`config.mk`:
```
export PLATFORM = ihp-sg13g2
export DESIGN_NAME = seven_seg_scanner
export DESIGN_NICKNAME = d
export VERILOG_FILES = /design/src/rtl/seven_seg_scanner.sv
export SDC_FILE = /design/constraint.sdc
export NUM_CORES = 1
export LEC_CHECK = 0
export BUFFER_PORTS_ARGS = -buffer_cell sg13g2_buf_4
export CORE_MARGIN = 35
export CORE_UTILIZATION = 50
export CTS_BUF_LIST = sg13g2_buf_8
export CTS_CLUSTER_DIAMETER = 60
export DETAILED_ROUTE_END_ITERATION = 7
export GPL_TIMING_DRIVEN = 1
export PLACE_DENSITY_LB_ADDON = 0.2
export SKIP_LAST_GASP = 1
export SLEW_MARGIN = 20
export SYNTH_ARGS = -nofsm -noshare
export SYNTH_HDL_FRONTEND = slang
export SYNTH_SLANG_ARGS = --single-unit
```
`constraint.sdc`:
```
create_clock -name clk -period 3.3 [get_ports clk]
set_input_delay 0.66 -clock clk [delete_from_list [all_inputs] [get_ports clk]]
set_output_delay 0.66 -clock clk [all_outputs]
set_load 0.02 [all_outputs]
```
`src/rtl/seven_seg_scanner.sv`:
```
// seven_seg_scanner: time-multiplexed seven-segment display controller.
// A prescaler divides the clock into digit slots; each slot starts with a few
// blanked cycles to avoid ghosting, then lights one digit decoded by a single
// shared hex decoder. New values are double-buffered and only swapped in at
// the end of a frame, so the display never tears.

// Hex nibble to active-low seven-segment pattern, ordered {g,f,e,d,c,b,a}.
module hex2seven_seg (
    input  logic [3:0] hex,
    output logic [6:0] seg_n
);

    // Pure lookup of the glyph for one hex digit.
    always_comb begin
        seg_n = 7'h7F;
        case (hex)
            4'h0:    seg_n = 7'b1000000;
            4'h1:    seg_n = 7'b1111001;
            4'h2:    seg_n = 7'b0100100;
            4'h3:    seg_n = 7'b0110000;
            4'h4:    seg_n = 7'b0011001;
            4'h5:    seg_n = 7'b0010010;
            4'h6:    seg_n = 7'b0000010;
            4'h7:    seg_n = 7'b1111000;
            4'h8:    seg_n = 7'b0000000;
            4'h9:    seg_n = 7'b0010000;
            4'hA:    seg_n = 7'b0001000;
            4'hB:    seg_n = 7'b0000011;
            4'hC:    seg_n = 7'b1000110;
            4'hD:    seg_n = 7'b0100001;
            4'hE:    seg_n = 7'b0000110;
            4'hF:    seg_n = 7'b0001110;
            default: seg_n = 7'h7F;
        endcase
    end

endmodule

module seven_seg_scanner #(
    parameter int DIGITS   = 4,
    parameter int TICK_DIV = 50000,
    parameter int BLANK    = 2
) (
    input  logic                  clk,
    input  logic                  rst,
    input  logic [4*DIGITS-1:0]   value,
    input  logic                  load,
    input  logic                  lzs_en,
    input  logic [DIGITS-1:0]     dp_mask,
    output logic [6:0]            seg_n,
    output logic                  dp_n,
    output logic [DIGITS-1:0]     an_n,
    output logic                  pending,
    output logic                  frame_done
);

    localparam int CNT_W = (TICK_DIV > 1) ? $clog2(TICK_DIV) : 1;
    localparam int IDX_W = (DIGITS > 1) ? $clog2(DIGITS) : 1;

    logic [CNT_W-1:0]    cnt_r;
    logic [IDX_W-1:0]    idx_r;
    logic [4*DIGITS-1:0] hold_r;
    logic [4*DIGITS-1:0] disp_r;
    logic                pending_r;
    logic [6:0]          seg_r;
    logic                dp_r;
    logic [DIGITS-1:0]   an_r;
    logic                frame_done_r;

    logic                slot_end_s;
    logic                last_digit_s;
    logic                boundary_s;
    logic                blank_s;
    logic [3:0]          nibble_s;
    logic [6:0]          dec_seg_s;
    logic [DIGITS-1:0]   upper_zero_s;
    logic                zero_run_s;
    logic                suppress_s;
    logic [6:0]          seg_nxt_s;
    logic [DIGITS-1:0]   an_nxt_s;

    // Slot/frame position decode and current digit selection.
    always_comb begin
        slot_end_s   = (cnt_r == CNT_W'(TICK_DIV - 1));
        last_digit_s = (idx_r == IDX_W'(DIGITS - 1));
        boundary_s   = slot_end_s && last_digit_s;
        blank_s      = (cnt_r < CNT_W'(BLANK));
        nibble_s     = disp_r[{idx_r, 2'b00} +: 4];
    end

    // upper_zero_s[i] is set when nibbles i..DIGITS-1 of the shown value are all zero.
    always_comb begin
        upper_zero_s = '0;
        zero_run_s   = 1'b1;
        for (int i = DIGITS - 1; i >= 0; i--) begin
            zero_run_s      = zero_run_s && (disp_r[4*i +: 4] == 4'h0);
            upper_zero_s[i] = zero_run_s;
        end
    end

    // Digit 0 always shows, so a zero value still displays a single "0".
    always_comb begin
        if (lzs_en && (idx_r != '0)) begin
            suppress_s = upper_zero_s[idx_r];
        end else begin
            suppress_s = 1'b0;
        end
    end

    hex2seven_seg u_dec (
        .hex   (nibble_s),
        .seg_n (dec_seg_s)
    );

    // Next-state values for the segment and digit-enable pins.
    always_comb begin
        seg_nxt_s = 7'h7F;
        an_nxt_s  = '1;
        if (blank_s || suppress_s) begin
            seg_nxt_s = 7'h7F;
        end else begin
            seg_nxt_s = dec_seg_s;
        end
        for (int i = 0; i < DIGITS; i++) begin
            an_nxt_s[i] = blank_s || (idx_r != IDX_W'(i));
        end
    end

    // Prescaler and slot index: one slot per TICK_DIV cycles, wrapping per frame.
    always_ff @(posedge clk) begin
        if (rst) begin
            cnt_r <= '0;
            idx_r <= '0;
        end else if (slot_end_s) begin
            cnt_r <= '0;
            if (last_digit_s) begin
                idx_r <= '0;
            end else begin
                idx_r <= idx_r + IDX_W'(1);
            end
        end else begin
            cnt_r <= cnt_r + CNT_W'(1);
        end
    end

    // Double buffer: loads land in hold_r, and are promoted to disp_r only at the frame boundary.
    always_ff @(posedge clk) begin
        if (rst) begin
            hold_r    <= '0;
            disp_r    <= '0;
            pending_r <= 1'b0;
        end else begin
            if (boundary_s && pending_r) begin
                disp_r <= hold_r;
            end
            if (load) begin
                hold_r    <= value;
                pending_r <= 1'b1;
            end else if (boundary_s) begin
                pending_r <= 1'b0;
            end
        end
    end

    // Registered pin drivers so the board sees glitch-free outputs.
    always_ff @(posedge clk) begin
        if (rst) begin
            seg_r        <= 7'h7F;
            dp_r         <= 1'b1;
            an_r         <= '1;
            frame_done_r <= 1'b0;
        end else begin
            seg_r        <= seg_nxt_s;
            dp_r         <= ~dp_mask[idx_r];
            an_r         <= an_nxt_s;
            frame_done_r <= boundary_s;
        end
    end

    assign seg_n      = seg_r;
    assign dp_n       = dp_r;
    assign an_n       = an_r;
    assign pending    = pending_r;
    assign frame_done = frame_done_r;

endmodule

```
==> results of run 1 <==
how the worst min path moves through the flow:
stage / endpoint / cells after the start / start
floorplan: disp_r[0] / 2 / disp_r[0]
global placement: disp_r[6] / 2 / hold_r[6]
detailed placement: disp_r[6] / 2 / hold_r[6]
CTS: disp_r[6] / 2 / hold_r[6]
global route: disp_r[6] / 2 / hold_r[6]
finish: disp_r[10] / 2 / hold_r[10]
final cells by class:
cell class                 instances  area, um^2
tie                               64       464.5
clock buffer                      17       401.0
sequential                        64        3135
timing repair buffer              60       704.0
fill                             542        3787
inverter                           5       27.22
multi-input combinational        229        2308
flip-flops by register name, summed over array words and instances, names as in the netlist:
name / count
dp_n: 1
disp_r: 16
idx_r: 2
cnt_r: 16
hold_r: 16
pending: 1
seg_n: 7
an_n: 4
frame_done: 1
metal layers:
layer / track usage [%] / share of wire [%]
Metal4: 0 / 1.5
Metal3: 7.789 / 50
Metal2: 9.437 / 49
Metal5: 0 / 0
synthesized netlist by cell type:
| cell | number |
|---|---|
| a21oi_1 | 25 |
| a21oi_2 | 10 |
| and2_1 | 4 |
| buf_1 | 10 |
| buf_2 | 6 |
| buf_8 | 3 |
| dfrbpq_1 | 64 |
| inv_1 | 5 |
| mux4_1 | 5 |
| nand2_1 | 54 |
| nand2_2 | 12 |
| nand2b_1 | 20 |
| nand3_1 | 13 |
| nand3b_1 | 2 |
| nand4_1 | 3 |
| nor2_1 | 29 |
| nor2b_1 | 7 |
| nor3_1 | 4 |
| nor3_2 | 1 |
| nor4_1 | 6 |
| nor4_2 | 2 |
| o21ai_1 | 10 |
| or2_1 | 3 |
| or4_1 | 2 |
| tiehi | 1 |
| xnor2_1 | 8 |
| xor2_1 | 9 |
per-stage QoR:
stage / cell area (um^2) / cells
2_1_floorplan: 6133 / 381
3_3_place_gp: 6639 / 422
3_5_place_dp: 6639 / 422
4_1_cts: 7040 / 439
5_1_grt: 7040 / 439
6_report: 7040 / 439
cell usage in the layout (no fill, tap or decap), types with 8 or more instances in the layout:
cell type	Yosys	final
nand2b_1	20	20
nand2_1	54	54
xnor2_1	8	8
nand2_2	12	12
o21ai_1	10	10
buf_8	3	17
buf_4	0	37
a21oi_2	10	10
nand3_1	13	13
xor2_1	9	9
tiehi	1	64
nor2_1	29	29
buf_1	10	23
a21oi_1	25	25
dfrbpq_1	64	64
power by group:
group          switching (W)  total [W]  internal [W]
Clock               0.000205   0.000579      0.000373
Sequential        0.00000915    0.00107       0.00106
Combinational      0.0000370  0.0000716     0.0000346
worst max-delay path, stage by stage, from the launching register on:
cell,delay (ns)
dfrbpq_1,0.23
buf_1,0.27
nand3_1,0.18
nor4_2,0.24
buf_1,0.20
buf_1,0.23
nand2_2,0.10
a21oi_2,0.07
logic make-up after synthesis:
kind of cell    synth area share [%]
compound gates                 8.152
xor+xnor                       4.348
buf+inv                        3.964
flops                          55.24
mux                            3.357
other cells                   0.1279
simple gates                   24.81
==> metrics.md, run 1 <==
| Metric | Value |
|---|---|
| Synth top area cells | dfrbpq_1, nand2_1, a21oi_1 |
| Antenna violations before repair | 0 |
| Final setup vio count | 0 |
| GPL Wtd Cong | around 0.52 |
| Final wirelength | 9.276 mm |
| First-iteration detailed-routing DRC count | a little over 90 |
| Critical Path AT | 1.75 ns |
| Crit-path max FO | 8 |
| Critical path type | flop to flop |
| I/O pin total | 38 |
| Largest area contributor in the netlist | dfrbpq_1 |
| Die W | ~180 um |
| Row Count | 27 |
| Largest net degree at the start of global routing | 17 |
| Vias per cell | ~5.3 |
| First-pass DRT Iterations | 4 |
| Pins over their fanout limit | 1 |
| Fin Hold WS | about 0.3 ns |
| CP Data Required Time | 3.40 ns |
| RSZ-0062 raised after global routing | no |
| Clock Sinks | 64 |
| Crit path launch | idx_r[0] |
| Per-cell routed wire length | ~21 um |
| Status | complete, but fails checks |
| Seq/Total Area, Yosys | a little under three fifths |
| Pwr/cell area | between 200 and 250 mW/mm^2 |
| Synthesis-to-finish area growth | 24.04% |
| Root buf cell | buf_8 |
| Final HPWL DP | a little over 7 mm |
| Die ar. | between 0.03 and 0.04 mm^2 |
| Worst R2R Setup Slack | about 1.6 ns |
| Port Buffers | 37 |
| Synthesis-stage register bit count | 64 |
| H-tree depth | 4 |
| Skew final | about 0.0035 ns |
| Metal4 wire length | ~140 um |
| Max Clk Rate | 605.3 MHz |
| Total CTS buffers | 17 |
| Leakage | around 270 nW |
| Clock transition at path regs | roughly 0.03 ns |
| Post-Synthesis Cells | ~320 |
| CP endpoint | disp_r[14] |
| Synth warnings | 1 |
| Synth cell types | 27 |
| Fin crit share | 50.06% |
| Worst R2R Start | idx_r[0] |
| Die height | about 180 um |
| Min-Delay Path Class | flop to flop |
| Wire length on Metal3 | around 4.6 mm |
| Post-layout worst setup margin | 1.648 ns |
| Core outline area | approximately 0.011 mm^2 |
| Pre-CTS WS | ~1.7 ns |
| Worst skew pair latency | 0.22 ns |
| Share of cells above drive strength 1 | approximately 18% |
| Resized Gates After CTS | 0 |
| MaxCap Viol Count | 0 |
| CTS tree | built |
| Initial core utilization | between 50% and 60% |
| # Taps | 0 |
| Worst Tran Pin Value | around 0.27 ns |
| CTS Hold Bufs | 0 |
| DRT Metal2 WL | about 4.5 mm |
| Max Root-Sink Buffers | 2 |
| Post-route DRC violation count | 0 |
| Slew Limit Headroom | 89.19% |
| Fin. Hold Viols | 0 |
| GRT overflow | 0 |
| Global-route usage over all layers | 4.272% |
| Mapped Area | between 0.005 and 0.006 mm^2 |
| Setup TNS | 0 ns |
| Failing checks | fanout limit |
| RR Endpoint | disp_r[14] |
| Max Slew Vio Count | 0 |
| Setup crit start kind | flop |
| Worst vdd ir | approximately 2.7 mV |
| Final core utilization | 65.02% |
| Reg2Reg Depth | 7 |
| Post-Syn Area per Cell | 17.85 um^2 |
| DRT antenna net count | 0 |
| Via Count | around 2,300 |
| Setup bufs post-CTS | 0 |
| Minimum clock period after layout | roughly 1.7 ns |
| Synth top area share | a little under three fifths |
| # diodes | 0 |
| Nets | between 400 and 500 |
| Total power | ~0.0017 W |
| Endpoint class of the critical path | flop |
| Vias in the first global route | ~2,400 |
| First-pass GRT wire length | 14.90 mm |
Note: power is estimated with default switching activity, not from simulation.
==> inputs of run 2 (changes only) <==
- clock period: 3.3 -> 1.43 ns (I/O delays scaled with it)
==> metrics.md, run 2 (synthesized netlist as in run 1, its figures left out) <==
| Metric | Value |
|---|---|
| RSZ-0062 raised after global routing | no |
| Skew final | 0.006818 ns (+0.003319 ns) |
| Pins over their fanout limit | 1 (unchanged) |
| Critical path type | flop to flop |
| Max Slew Vio Count | 0 (unchanged) |
| Vias per cell | 5.157 (-2.4%) |
| Per-cell routed wire length | 20.11 um (-4.8%) |
| Endpoint class of the critical path | flop |
| Leakage | 271.5 nW (-1.1%) |
| Worst vdd ir | 4.849 mV (+79%) |
| H-tree depth | 4 (unchanged) |
| Die W | 176.5 um (unchanged) |
| Metal4 wire length | 75 um (-46%) |
| Fin crit share | 88.09% (+38 points) |
| Failing checks | fanout limit |
| DRT antenna net count | 0 (unchanged) |
| Setup crit start kind | flop |
| Total CTS buffers | 17 (unchanged) |
| Max Clk Rate | 793.9 MHz (+31%) |
| # diodes | 0 (unchanged) |
| First-pass DRT Iterations | 4 (unchanged) |
| Final cell count without fillers | 440 (+0.23%) |
| Largest registers | cnt_r (16), disp_r (16), hold_r (16) |
| Final HPWL DP | 7.037 mm (-2.9%) |
| Final setup vio count | 0 (unchanged) |
| Resized Gates After CTS | 0 (unchanged) |
| Clock Sinks | 64 (unchanged) |
| Dpl cells | 422 (unchanged) |
| I/O pin total | 38 (unchanged) |
| Share of cells above drive strength 1 | 19.32% (+1.3 points) |
| Commonest non-fill, non-tap cells in the layout | dfrbpq_1, tiehi, nand2_1 |
| Synthesis-to-finish area growth | 24.71% |
| Port Buffers | 37 (unchanged) |
| Setup TNS | 0 ns (unchanged) |
| Min-Delay Path Class | input pin to flop |
| GRT overflow | 0 (unchanged) |
| Worst skew pair latency | 0.22 ns (about the same) |
| Global-route usage over all layers | 4.163% (-0.11 points) |
| Via Count | 2,269 (-2.2%) |
| Wire length on Metal3 | 4.528 mm (-2.0%) |
| GPL Wtd Cong | 0.5097 (-1.7%) |
| Pwr/cell area | 559.5 mW/mm^2 (+130%) |
| Largest net degree at the start of global routing | 17 (unchanged) |
| MaxCap Viol Count | 0 (unchanged) |
| Root buf cell | buf_8 |
| Worst Tran Pin Value | 0.2663 ns (-0.004794 ns) |
| Initial core utilization | 52.42% (unchanged) |
| Reg area | 0.003135 mm^2 (unchanged) |
| Status | complete, but fails checks |
| Multi-input gate area | 0.002308 mm^2 (unchanged) |
| Die ar. | 0.03117 mm^2 (unchanged) |
| Clock transition at path regs | 0.03 ns (about the same) |
| Critical Path AT | 1.36 ns (-0.39 ns) |
| Post-route DRC violation count | 0 (unchanged) |
| Vias in the first global route | 2,445 (+2.2%) |
| First-pass GRT wire length | 14.63 mm (-1.8%) |
| Die height | 176.5 um (unchanged) |
| Nets | 466 (+0.22%) |
| Fin area | 0.007078 mm^2 (+0.54%) |
| FILL cells | 555 (+2.4%) |
| First-iteration detailed-routing DRC count | 105 (+15%) |
| Final wirelength | 8.848 mm (-4.6%) |
| DRT Metal2 WL | 4.245 mm (-6.0%) |
| # Taps | 0 (unchanged) |
| Antenna violations before repair | 0 (unchanged) |
| Crit-path max FO | 8 (unchanged) |
| Fin. Hold Viols | 0 (unchanged) |
| Area post-placement | 0.006662 mm^2 (+0.36%) |
| CTS tree | built |
| Row Count | 27 (unchanged) |
| Slew Limit Headroom | 89.38% (+0.19 points) |
| Worst R2R Setup Slack | 0.17 ns (-1.48 ns) |
| Max Root-Sink Buffers | 2 (unchanged) |
| Minimum clock period after layout | 1.260 ns (-0.3924 ns) |
| Core outline area | 0.01083 mm^2 (unchanged) |
| CP Data Required Time | 1.53 ns (-1.87 ns) |
==> run 2: changes by cell type in the layout (fill, tap and decap cells not counted), sizes merged <==
cell	previous run	this run
buf	77	78
==> run 2: critical path: stages (launching register included) <==
cell and delay [ns]:
dfrbpq_1 0.21, nor3_1 0.15, nand2_2 0.13, nor4_2 0.21, buf_8 0.13, buf_2 0.15
nand2_2 0.08, a21oi_2 0.07
==> run 2: per-layer routing <==
| layer | up-vias | global-route usage [%] | share of wire [%] |
|---|---|---|---|
| Metal3 | 16 | 7.711 | 51 |
| Metal5 | - | 0 | 0 |
| Metal2 | 955 | 9.044 | 48 |
| Metal1 | 1298 | - | - |
| Metal4 | 0 | 0 | 0.85 |
==> run 2: worst paths after layout <==
kind / depth (start not counted) / from / end
worst max-delay path: 7 / cnt_r[5] / disp_r[7]
worst min-delay path: 2 / rst / idx_r[1]
worst max register to register: 7 / cnt_r[5] / disp_r[7]
worst min register to register: 2 / hold_r[10] / disp_r[10]
==> run 2: per-stage QoR <==
| stage | setup slack (ns) | hold WS (ns) | utilization, % | power [W] |
|---|---|---|---|---|
| 4_1_cts | 0.1155 | 0.2220 | 65.24 | 0.003989 |
| 3_3_place_gp | 0.1577 | 0.2881 | 61.54 | 0.002649 |
| 6_report | 0.1704 | 0.2288 | 65.38 | 0.003960 |
| 5_1_grt | 0.06599 | 0.2148 | 65.38 | 0.004086 |
| 2_1_floorplan | 0.2825 | 0.2728 | - | 0.002567 |
| 3_5_place_dp | 0.1318 | 0.2924 | 61.54 | 0.002651 |
==> run 2: area by class of cell <==
cell class	count	area share, %
repair buffers	61	10.48
inverters	5	0.3845
flip-flops and latches	64	44.30
clock buffers	17	5.665
multi-input cells	229	32.61
tie cells	64	6.562
==> run 2: repair_timing <==
item | CTS | global route
setup buffers | 0 | 1
hold buffers | 0 | 0
setup endpoints to repair | 0 | 10
endpoints found under the hold margin | 0 | 0
==> run 2: power breakdown <==
part           switching [W]  total (W)  internal (W)
registers          0.0000186    0.00247       0.00245
logic              0.0000843   0.000165     0.0000805
clock network       0.000468    0.00133      0.000861
==> inputs of run 3 (changes only) <==
- CAP_MARGIN: not set -> 40
- SYNTH_HIERARCHICAL: not set -> 1
==> metrics.md, run 3 <==
| Metric | Value |
|---|---|
| Max Root-Sink Buffers | 2 (unchanged) |
| Die ar. | 0.03184 mm^2 (+2.2%) |
| CTS Hold Bufs | 0 (unchanged) |
| Sw Ratio | 14.71% (+0.29 points) |
| Synth Flop Type | dfrbpq_1 |
| Power share of the combinational group | 4.3% (about the same) |
| GPL Wtd Cong | 0.5114 (+0.33%) |
| Post-Syn Area per Cell | 17.93 um^2 (+0.45%) |
| CTS tree | built |
| Min-Delay Path Class | input pin to flop |
| Clock share of power | 33.8% (+0.2 points) |
| CP Data Required Time | 1.53 ns (about the same) |
| Setup crit start kind | flop |
| Switching pwr | 0.0005847 W (+2.4%) |
| Slew Limit Headroom | 87.08% (-2.3 points) |
| First-pass GRT wire length | 16.65 mm (+14%) |
| Synth cell types | 34 (+26%) |
| Post-route DRC violation count | 0 (unchanged) |
| Worst Tran Pin Value | 0.3241 ns (+0.05781 ns) |
| DRT Metal2 WL | 5.085 mm (+20%) |
| Metal4 wire length | 121 um (+61%) |
| Antenna violations before repair | 0 (unchanged) |
| Per-cell routed wire length | 22.06 um (+9.7%) |
| Final setup vio count | 0 (unchanged) |
| Pre-CTS WS | 0.08932 ns (-0.04243 ns) |
| Mapped Area | 0.005880 mm^2 (+3.6%) |
| Synth top area cells | dfrbpq_1, a21oi_1, nand4_1 |
| Core outline area | 0.01102 mm^2 (+1.8%) |
| Area post-placement | 0.006882 mm^2 (+3.3%) |
| Setup TNS | 0 ns (unchanged) |
| Synthesis-to-finish area growth | 24.41% |
| H-tree depth | 4 (unchanged) |
| RSZ-0062 raised after global routing | no |
| Commonest non-fill, non-tap cells in the layout | tiehi, dfrbpq_1, buf_4 |
| GRT overflow | 0 (unchanged) |
| Seq/Total Area, Yosys | 53.32% (-1.9 points) |
| Pins over their fanout limit | 1 (unchanged) |
| Wire length on Metal3 | 4.897 mm (+8.1%) |
| Worst vdd ir | 4.991 mV (+2.9%) |
| Total power | 0.003975 W (+0.38%) |
| Final wirelength | 10.10 mm (+14%) |
| Largest registers | cnt_r (16), disp_r (16), hold_r (16) |
| Sequential share of power | 62.0% (-0.3 points) |
| Total CTS buffers | 17 (unchanged) |
| Skew final | 0.006481 ns (-0.0003377 ns) |
| Root buf cell | buf_8 |
| Critical path type | flop to flop |
| Fin area | 0.007316 mm^2 (+3.4%) |
| Global-route usage over all layers | 4.576% (+0.41 points) |
| Row Count | 27 (unchanged) |
| Vias in the first global route | 2,694 (+10%) |
| Leakage | 270.9 nW (-0.23%) |
| MaxCap Viol Count | 0 (unchanged) |
| Crit-path max FO | 8 (unchanged) |
| Vias per cell | 5.572 (+8.1%) |
| Nets | 484 (+3.9%) |
| Commonest non-fill, non-tap cell in the layout | tiehi |
| First-pass DRT Iterations | 4 (unchanged) |
| Port Buffers | 37 (unchanged) |
| Endpoint class of the critical path | flop |
| Critical Path AT | 1.44 ns (+0.08 ns) |
| Final HPWL DP | 7.958 mm (+13%) |
| Fin Hold WS | 0.2342 ns (+0.005346 ns) |
| Max Slew Vio Count | 0 (unchanged) |
| Count leader, synth | dfrbpq_1 |
| Clock Sinks | 64 (unchanged) |
| Synthesis-stage register bit count | 64 (unchanged) |
| # Taps | 0 (unchanged) |
| Clock transition at path regs | 0.03 ns (about the same) |
| Status | complete, but fails checks |
| Fin crit share | 94.18% (+6.1 points) |
| Initial core utilization | 53.35% (+0.93 points) |
| Synth top area share | 53.32% (-1.9 points) |
| Fin. Hold Viols | 0 (unchanged) |
| Synth warnings | 4 (+3) |
| Internal | 0.003390 W (about the same) |
| Worst skew pair latency | 0.23 ns (about the same) |
| Largest net degree at the start of global routing | 17 (unchanged) |
| Die height | 178.4 um (+1.1%) |
| Failing checks | fanout limit |
| Max Clk Rate | 742.5 MHz (-6.5%) |
| FILL cells | 560 (+0.90%) |
| Post-Synthesis Cells | 328 (+3.1%) |
| Minimum clock period after layout | 1.347 ns (+0.08713 ns) |
| # diodes | 0 (unchanged) |
| Post-layout worst setup margin | 0.08323 ns (-0.08713 ns) |
| Share of cells above drive strength 1 | 15.94% (-3.4 points) |
| I/O pin total | 38 (unchanged) |
| Die W | 178.4 um (+1.1%) |
| Largest area contributor in the netlist | dfrbpq_1 |
| Pwr/cell area | 543.4 mW/mm^2 (-2.9%) |
| First-iteration detailed-routing DRC count | 107 (+1.9%) |
| DRT antenna net count | 0 (unchanged) |
| Commonest cells post-synth | dfrbpq_1, a21oi_1, nand2_1 |
| Via Count | 2,552 (+12%) |
## run 3: routing by layer
metal	up-vias	global-route usage, %	share of wire (%)
Metal4	0	0	1.2
Metal3	29	8.041	48
Metal5	-	0	0
Metal1	1422	-	-
Metal2	1101	10.50	50
## run 3: power by group through the flow
stage          logic [W]  registers [W]  clock network, W
2_1_floorplan  0.0000791        0.00249                 0
3_3_place_gp    0.000167        0.00248                 0
3_5_place_dp    0.000169        0.00248                 0
4_1_cts         0.000170        0.00246           0.00137
5_1_grt         0.000190        0.00247           0.00145
6_report        0.000169        0.00246           0.00134
## run 3: metrics by stage
step / instances / util [%]
3_5_place_dp: 439 / 62.44
2_1_floorplan: 391 / -
4_1_cts: 456 / 66.07
5_1_grt: 458 / 66.37
3_3_place_gp: 439 / 62.44
6_report: 458 / 66.37
## run 3: path summary, 6_finish.rpt
| kind | from | to | slack [ns] | depth (start not counted) |
|---|---|---|---|---|
| max | cnt_r[0] | disp_r[10] | 0.08 | 5 |
| max reg2reg | cnt_r[0] | disp_r[10] | 0.08 | 5 |
| min | value[1] | hold_r[1] | 0.23 | 3 |
| min reg2reg | hold_r[15] | hold_r[15] | 0.30 | 2 |
## run 3: worst max-delay path, cell delays in order (launching register included)
cell and delay (ns):
dfrbpq_1 0.24, nand4_1 0.20, nor3_2 0.27, buf_1 0.21, nand4_1 0.18, a21oi_1 0.12
## run 3: cell type report
| cell class | instances | area [um^2] | area share [%] |
|---|---|---|---|
| sequential | 64 | 3137 | 42.88 |
| multi-input combinational | 233 | 2455 | 33.56 |
| timing repair buffer | 75 | 831.0 | 11.36 |
| tie | 64 | 464.5 | 6.349 |
| clock buffer | 17 | 401.0 | 5.481 |
| inverter | 5 | 27.22 | 0.3720 |
## run 3: kinds of logic after synthesis
kind of cell	Yosys count	share of synthesized area (%)
compound gates	64	10.12
xor+xnor	15	3.703
buf+inv	30	4.813
flops	64	53.32
mux	6	3.548
other cells	1	0.1234
simple gates	148	24.38
## run 3: what timing repair did
item | CTS | global route
hold endpoints to repair | 0 | 0
resized for setup | 0 | 1
endpoints found under the setup margin | 0 | 7
setup buffers | 0 | 2
